## config.mk

```make
export PLATFORM = ihp-sg13g2
export DESIGN_NAME = logic_unit_pipe
export DESIGN_NICKNAME = d
export VERILOG_FILES = /design/src/rtl/logic_unit_pipe.sv
export SDC_FILE = /design/constraint.sdc
export NUM_CORES = 1
export LEC_CHECK = 0
export BUFFER_PORTS_ARGS = -buffer_cell sg13g2_buf_2
export CAP_MARGIN = 10
export CORE_UTILIZATION = 51
export DETAILED_ROUTE_END_ITERATION = 16
export PLACE_DENSITY = 0.81
export SYNTH_ARGS = -nofsm -noshare
export SYNTH_HDL_FRONTEND = slang
export SYNTH_SLANG_ARGS = --single-unit
```

## constraint.sdc

```tcl
create_clock -name clk -period 1.3 [get_ports clk]
set_input_delay 0.195 -clock clk [delete_from_list [all_inputs] [get_ports clk]]
set_output_delay 0.195 -clock clk [all_outputs]
set_load 0.02 [all_outputs]
```

## src/rtl/logic_unit_pipe.sv

```systemverilog
// logic_unit_pipe: two-stage pipelined bitwise logic unit.
// S1 captures operands on input transfer; S2 computes the selected operation,
// registers the result with zero/parity flags, and updates the accumulator.
// Valid/ready handshake on both sides, no skid buffer.
module logic_unit_pipe #(
  parameter int DATA_WIDTH  = 8,
  parameter int OPCODE_SIZE = 3
) (
  input  logic                   clk,
  input  logic                   rst_n,
  input  logic                   valid_in,
  output logic                   ready_out,
  input  logic [DATA_WIDTH-1:0]  a_in,
  input  logic [DATA_WIDTH-1:0]  b_in,
  input  logic [OPCODE_SIZE-1:0] opcode_in,
  input  logic                   acc_sel_in,
  output logic                   valid_out,
  input  logic                   ready_in,
  output logic [DATA_WIDTH-1:0]  y_out,
  output logic                   zero_out,
  output logic                   parity_out
);

  // Opcodes 0-3 match the legacy 8-bit logic unit encodings.
  typedef enum logic [2:0] {
    OP_OR   = 3'd0,
    OP_XOR  = 3'd1,
    OP_AND  = 3'd2,
    OP_NOTA = 3'd3,
    OP_NOR  = 3'd4,
    OP_XNOR = 3'd5,
    OP_NAND = 3'd6,
    OP_PASS = 3'd7
  } op_e;

  // Stage 1 registers
  logic                   s1_valid;
  logic [DATA_WIDTH-1:0]  s1_a;
  logic [DATA_WIDTH-1:0]  s1_b;
  logic [OPCODE_SIZE-1:0] s1_op;
  logic                   s1_acc;

  // Stage 2 registers
  logic                   s2_valid;
  logic [DATA_WIDTH-1:0]  y_reg;
  logic                   zero_reg;
  logic                   parity_reg;
  logic [DATA_WIDTH-1:0]  acc_reg;

  // Handshake and datapath combinational nets
  logic                   s2_adv;
  logic                   in_xfer;
  logic [DATA_WIDTH-1:0]  op_a;
  logic [DATA_WIDTH-1:0]  result;

  // Advance S1 into S2 when S2 is empty or draining this cycle.
  always_comb begin
    s2_adv    = s1_valid & (~s2_valid | ready_in);
    ready_out = ~s1_valid | s2_adv;
    in_xfer   = valid_in & ready_out;
  end

  // Stage 1: capture operands on input transfer, empty when advanced without refill.
  always_ff @(posedge clk or negedge rst_n) begin
    if (!rst_n) begin
      s1_valid <= 1'b0;
      s1_a     <= '0;
      s1_b     <= '0;
      s1_op    <= '0;
      s1_acc   <= 1'b0;
    end else if (in_xfer) begin
      s1_valid <= 1'b1;
      s1_a     <= a_in;
      s1_b     <= b_in;
      s1_op    <= opcode_in;
      s1_acc   <= acc_sel_in;
    end else if (s2_adv) begin
      s1_valid <= 1'b0;
    end
  end

  // Operand A selection and bitwise operation for the beat sitting in S1.
  always_comb begin
    op_a   = s1_acc ? acc_reg : s1_a;
    result = '0;
    case (op_e'(s1_op))
      OP_OR:   result = op_a | s1_b;
      OP_XOR:  result = op_a ^ s1_b;
      OP_AND:  result = op_a & s1_b;
      OP_NOTA: result = ~op_a;
      OP_NOR:  result = ~(op_a | s1_b);
      OP_XNOR: result = ~(op_a ^ s1_b);
      OP_NAND: result = ~(op_a & s1_b);
      OP_PASS: result = s1_b;
      default: result = '0;
    endcase
  end

  // Stage 2: register result, flags and accumulator on load; clear valid on drain.
  always_ff @(posedge clk or negedge rst_n) begin
    if (!rst_n) begin
      s2_valid   <= 1'b0;
      y_reg      <= '0;
      zero_reg   <= 1'b1;
      parity_reg <= 1'b0;
      acc_reg    <= '0;
    end else if (s2_adv) begin
      s2_valid   <= 1'b1;
      y_reg      <= result;
      zero_reg   <= ~|result;
      parity_reg <= ^result;
      acc_reg    <= result;
    end else if (ready_in) begin
      s2_valid   <= 1'b0;
    end
  end

  // Output drive
  always_comb begin
    valid_out  = s2_valid;
    y_out      = y_reg;
    zero_out   = zero_reg;
    parity_out = parity_reg;
  end

endmodule

```

==> results.json, run 1 <==
{
  "routed-via-count": 1671,
  "hp-class": "input pin to flip-flop",
  "syn_to_final_growth_pct": 23.3,
  "crit_type": "flip-flop to flip-flop",
  "portBuffers": 35,
  "layout-drive-gt1-share_pct": 27.4,
  "cts.sinks": 32,
  "cts_tree": "done",
  "place.gp.congestion": 0.515,
  "syn_area_per_cell_um2": 19.0,
  "antenna_found_initial": 0,
  "worstMarginPinSlew_ps": 227,
  "crit_fanout": 7,
  "fin_setup_tns_ps": -484,
  "critPathRequiredTime_ps": 1400,
  "top_layer": "Metal4",
  "drc": 0,
  "period_share_pct": 115,
  "rsz0062_at_grt": "yes",
  "violations": "setup timing",
  "drt-initial-drc-count": 100,
  "clk_pin_slew_ps": 40,
  "ant_nets": 0,
  "via_per_inst": 5.86,
  "start_util_pct": 54.3,
  "first_pass_iters": 4,
  "grt_max_degree": 9,
  "rrSetupSlack_ps": -200,
  "clock_path_buffers": 2,
  "grt_overflow": 0,
  "htreeDepth": 3,
  "setup_slack_ps": -195,
  "ctsHoldBuffers": 0,
  "ys_types": 26,
  "wire_per_inst_um": 23.7,
  "max_freq_mhz": 669,
  "cp-end-kind": "flip-flop",
  "final.min_clock_period_ps": 1500,
  "final_cell_mix": "buf_1, buf_2, o21ai_1, dfrbpq_1, mux2_1",
  "slew_headroom_pct": 91.0,
  "grt_first_pass_wirelength_um": 10800,
  "clk-insertion-delay-late_ps": 230,
  "fp.dieH_um": 119,
  "grt_pass1_vias": 1780,
  "ys_seq_area_share_pct": 43.8,
  "track_usage_pct": 7.04,
  "num_io_pins": 36,
  "metal2_length_um": 3730,
  "yosys_warnings": 1,
  "cp-start-kind": "flip-flop",
  "p_leak_nw": 163,
  "chipWidth_um": 119,
  "maxCapViolCount": 0,
  "peakVddDrop_mv": 6.83,
  "p_total_w": 0.00370,
  "core_area_um2": 6590,
  "hold_viol": 0,
  "synth-main-ff-cell": "dfrbpq_1",
  "wl_um": 6760,
  "finalNetCount": 304,
  "ys_seq_elements": 32,
  "drv_fanout": 0,
  "powerDensity_nw_per_um2": 839,
  "dieArea_um2": 14100,
  "status": "finished, violations left",
  "tap_cells": 0,
  "numCtsBuffers": 9,
  "slew_viol_final": 0,
  "hpwl_um": 5200,
  "dr_wl_metal4_um": 101,
  "metal3_length_um": 2920,
  "fp-row-count": 21,
  "cp.arrival_ps": 1600,
  "num_antenna_cells": 0,
  "layout_commonest_cell": "buf_1",
  "synth.cell_area_um2": 3580,
  "final-setup-viol-count": 4,
  "syn-instance-count": 188,
  "root_buffer": "buf_4",
  "fin_skew_ps": 4.90,
  "syn_nets": 212
}
==> power breakdown <==
part | internal, W | switching (W)
combinational | 0.000718 | 0.000665
sequential | 0.00162 | 0.000135
clock | 0.000313 | 0.000247
total | 0.00265 | 0.00105
==> registers in the layout, indices dropped and copies added (netlist names) <==
register    count
s1_a            8
valid_out       1
s1_valid        1
s1_b            8
s1_op           3
s1_acc          1
y_out           8
parity_out      1
zero_out        1
==> synth_stat cells, types with 2 or more instances <==
cell type / count / area (µm²)
a21oi_1: 7 / 63.5
buf_1: 2 / 14.5
buf_16: 2 / 90.7
buf_8: 4 / 94.3
dfrbpq_1: 32 / 1570
inv_1: 4 / 21.8
mux2_1: 25 / 454
mux2_2: 10 / 200
nand2_1: 6 / 43.5
nand2b_1: 4 / 36.3
nand3_1: 8 / 72.6
nor2b_1: 7 / 63.5
nor3_1: 10 / 90.7
nor4_1: 4 / 43.5
o21ai_1: 33 / 299
or4_1: 8 / 116
xnor2_1: 13 / 189
==> kinds of logic after synthesis <==
family                 share of synthesized area [%]
AO/OA/AOI/OAI                                   10.1
XOR/XNOR                                        5.68
buffers and inverters                           6.85
flip-flops                                      43.8
multiplexers                                    18.3
AND/OR/NAND/NOR                                 15.3
==> worst max-delay path, cell delays in order (launching register included) <==
cell and delay, ps:
dfrbpq_2 200, buf_8 90, buf_1 70, mux2_2 200, nor2b_2 90, or4_1 180, o21ai_1 80, xnor2_1 130
xnor2_1 140, xnor2_1 120, o21ai_1 60
==> metrics by stage <==
| stage | hold slack (ps) | worst slack [ps] | instances | utilization [%] | cell area, µm² |
|---|---|---|---|---|---|
| detailed placement | 279 | -152 | 259 | 62.0 | 4090 |
| CTS | 129 | -150 | 283 | 65.9 | 4340 |
| global placement | 280 | -114 | 259 | 62.0 | 4090 |
| floorplan | 263 | -19.5 | 188 | - | 3580 |
| finish | 139 | -195 | 285 | 66.9 | 4410 |
| global route | 119 | -269 | 285 | 66.9 | 4410 |
==> cell type report <==
type / instances / area [µm²]
Clock buffer: 16 / 181
Inverter: 4 / 21.8
Multi-Input combinational cell: 142 / 1820
Fill cell: 340 / 2180
Timing Repair Buffer: 91 / 816
Sequential cell: 32 / 1570
==> layer usage <==
| layer | global-route usage, % | vias to the layer above |
|---|---|---|
| Metal5 | 0 | - |
| Metal4 | 0.0337 | 0 |
| Metal3 | 11.5 | 29 |
| Metal2 | 17.3 | 748 |
| Metal1 | - | 894 |
==> worst paths after layout <==
kind	startpoint	end	depth (start not counted)
max	s1_acc	parity_out	10
min	valid_in	s1_valid	2
max reg2reg	s1_acc	parity_out	10
min reg2reg	zero_out	zero_out	2
max in group asynchronous	rst_n	s1_b[5]	2
min in group asynchronous	rst_n	s1_valid	1
==> repair_timing <==
action	in CTS	in global routing
setup endpoints to repair	2	6
setup buffers	8	6
pin swaps	11	7
resized for setup	3	6
hold endpoints to repair	0	0
Note: power is estimated with default switching activity, not from simulation.
==> inputs of run 2 (changes only) <==
- RECOVER_POWER: default -> 25
==> run 2 against run 1 <==
  * The flow still finishes with violations (setup timing)
  * Sequential cell count is the same
  * Fmax hardly changed
  * Critical path depth stayed put
  * First-iteration DRC count stayed put
  * Sequential share of layout area hardly changed
  * Register-to-register slack about the same
  * Clock power barely moved
  * Worst hold slack about the same
  * Highest routed layer unchanged
==> results.json, run 2 (synthesized netlist as in run 1, its figures left out) <==
{
  "cp-start-kind": "flip-flop",
  "wl_um": 6760,
  "numCtsBuffers": 9,
  "seqCellArea_um2": 1570,
  "place_ws_ps": -152,
  "finalCoreUtilization_pct": 66.9,
  "hpwl_um": 5200,
  "dr_wl_metal4_um": 101,
  "finalNetCount": 304,
  "num_antenna_cells": 0,
  "rsz0062_at_grt": "yes",
  "start_util_pct": 54.3,
  "max_freq_mhz": 669,
  "root_buffer": "buf_4",
  "grt_overflow": 0,
  "slew_viol_final": 0,
  "period_share_pct": 115,
  "chipWidth_um": 119,
  "final.min_clock_period_ps": 1500,
  "rr_startpoint": "s1_acc",
  "fp.dieH_um": 119,
  "metal3_length_um": 2920,
  "dieArea_um2": 14100,
  "track_usage_pct": 7.04,
  "status": "finished, violations left",
  "clk-insertion-delay-late_ps": 230,
  "antenna_found_initial": 0,
  "grt_max_degree": 9,
  "stdcell_count": 285,
  "tap_cells": 0,
  "top_layer": "Metal4",
  "cp-end-kind": "flip-flop",
  "p_leak_nw": 164,
  "clock_path_buffers": 2,
  "dp.cells": 259,
  "worstHoldStart": "valid_in",
  "worstMarginPinSlew_ps": 227,
  "slew_headroom_pct": 90.9,
  "maxCapViolCount": 0,
  "final-setup-viol-count": 4,
  "metal2_length_um": 3740,
  "crit_type": "flip-flop to flip-flop",
  "clk_pin_slew_ps": 40,
  "powerDensity_nw_per_um2": 839,
  "drc": 0,
  "drv_fanout": 0,
  "htreeDepth": 3,
  "setup_slack_ps": -195,
  "core_area_um2": 6590,
  "portBuffers": 35,
  "routed-via-count": 1673,
  "ant_nets": 0,
  "cts.sinks": 32,
  "critPathRequiredTime_ps": 1400,
  "violations": "setup timing",
  "layout_commonest_cell": "buf_1",
  "cts_tree": "done",
  "via_per_inst": 5.87,
  "grt_first_pass_wirelength_um": 10800,
  "multi_input_area_um2": 1820,
  "layout-drive-gt1-share_pct": 27.0,
  "crit_fanout": 7,
  "hold_viol": 0,
  "fin_skew_ps": 4.90,
  "drt-initial-drc-count": 100,
  "place.gp.congestion": 0.515,
  "cp.arrival_ps": 1600,
  "hp-class": "input pin to flip-flop",
  "first_pass_iters": 4,
  "fp-row-count": 21,
  "final_cell_mix": "buf_1, buf_2, o21ai_1, dfrbpq_1, mux2_1",
  "wire_per_inst_um": 23.7,
  "syn_to_final_growth_pct": 23.2,
  "grt_pass1_vias": 1780,
  "crit_start": "s1_acc",
  "peakVddDrop_mv": 6.83,
  "fill_cells": 339,
  "num_io_pins": 36
}
==> run 2: cell count changes in the layout (fill, tap and decap cells not counted) <==
cell and change:
buf_1 +1, buf_2 -1
==> run 2: metrics by stage <==
stage                     total power, W  TNS (ps)  hold slack, ps  area, µm²
after floorplan                  0.00265     -22.1             263       3580
after global placement           0.00301      -202             280       4090
after detailed placement         0.00307      -243             279       4090
after CTS                        0.00369      -338             129       4340
after global routing             0.00391      -866             119       4410
final                            0.00370      -484             139       4410
==> run 2: routing by layer <==
layer   vias up  track usage (%)
Metal4        0           0.0337
Metal2      750             17.3
Metal1      894                -
Metal3       29             11.5
Metal5        -                0
==> run 2: cell type report <==
type	instances	area share, %
multi-input cells	142	41.3
flip-flops and latches	32	35.6
repair buffers	91	18.5
clock buffers	16	4.12
inverters	4	0.494
==> run 2: timing repair <==
| action | CTS | global route |
|---|---|---|
| endpoints found under the setup margin | 2 | 6 |
| gates resized for setup | 3 | 6 |
| setup buffers | 8 | 6 |
| pin swaps | 11 | 7 |
| hold buffers | 0 | 0 |
==> run 2: report_power, final <==
group	switching, W	total (W)	internal (W)
Clock	0.000247	0.000560	0.000313
Sequential	0.000135	0.00176	0.00162
Combinational	0.000665	0.00138	0.000718
==> run 2: critical path, stage by stage (launching register included) <==
cell and delay (ps):
dfrbpq_2 200, buf_8 90, buf_1 70, mux2_2 200, nor2b_2 90, or4_1 180
o21ai_1 80, xnor2_1 130, xnor2_1 140, xnor2_1 120, o21ai_1 60
==> run 2: final timing paths <==
check / to / slack [ps] / cells past startpoint
max in group asynchronous: s1_b[5] / 700 / 2
min: s1_valid / 140 / 2
max reg2reg: parity_out / -200 / 10
max: parity_out / -200 / 10
min reg2reg: zero_out / 290 / 2
min in group asynchronous: s1_valid / 300 / 1
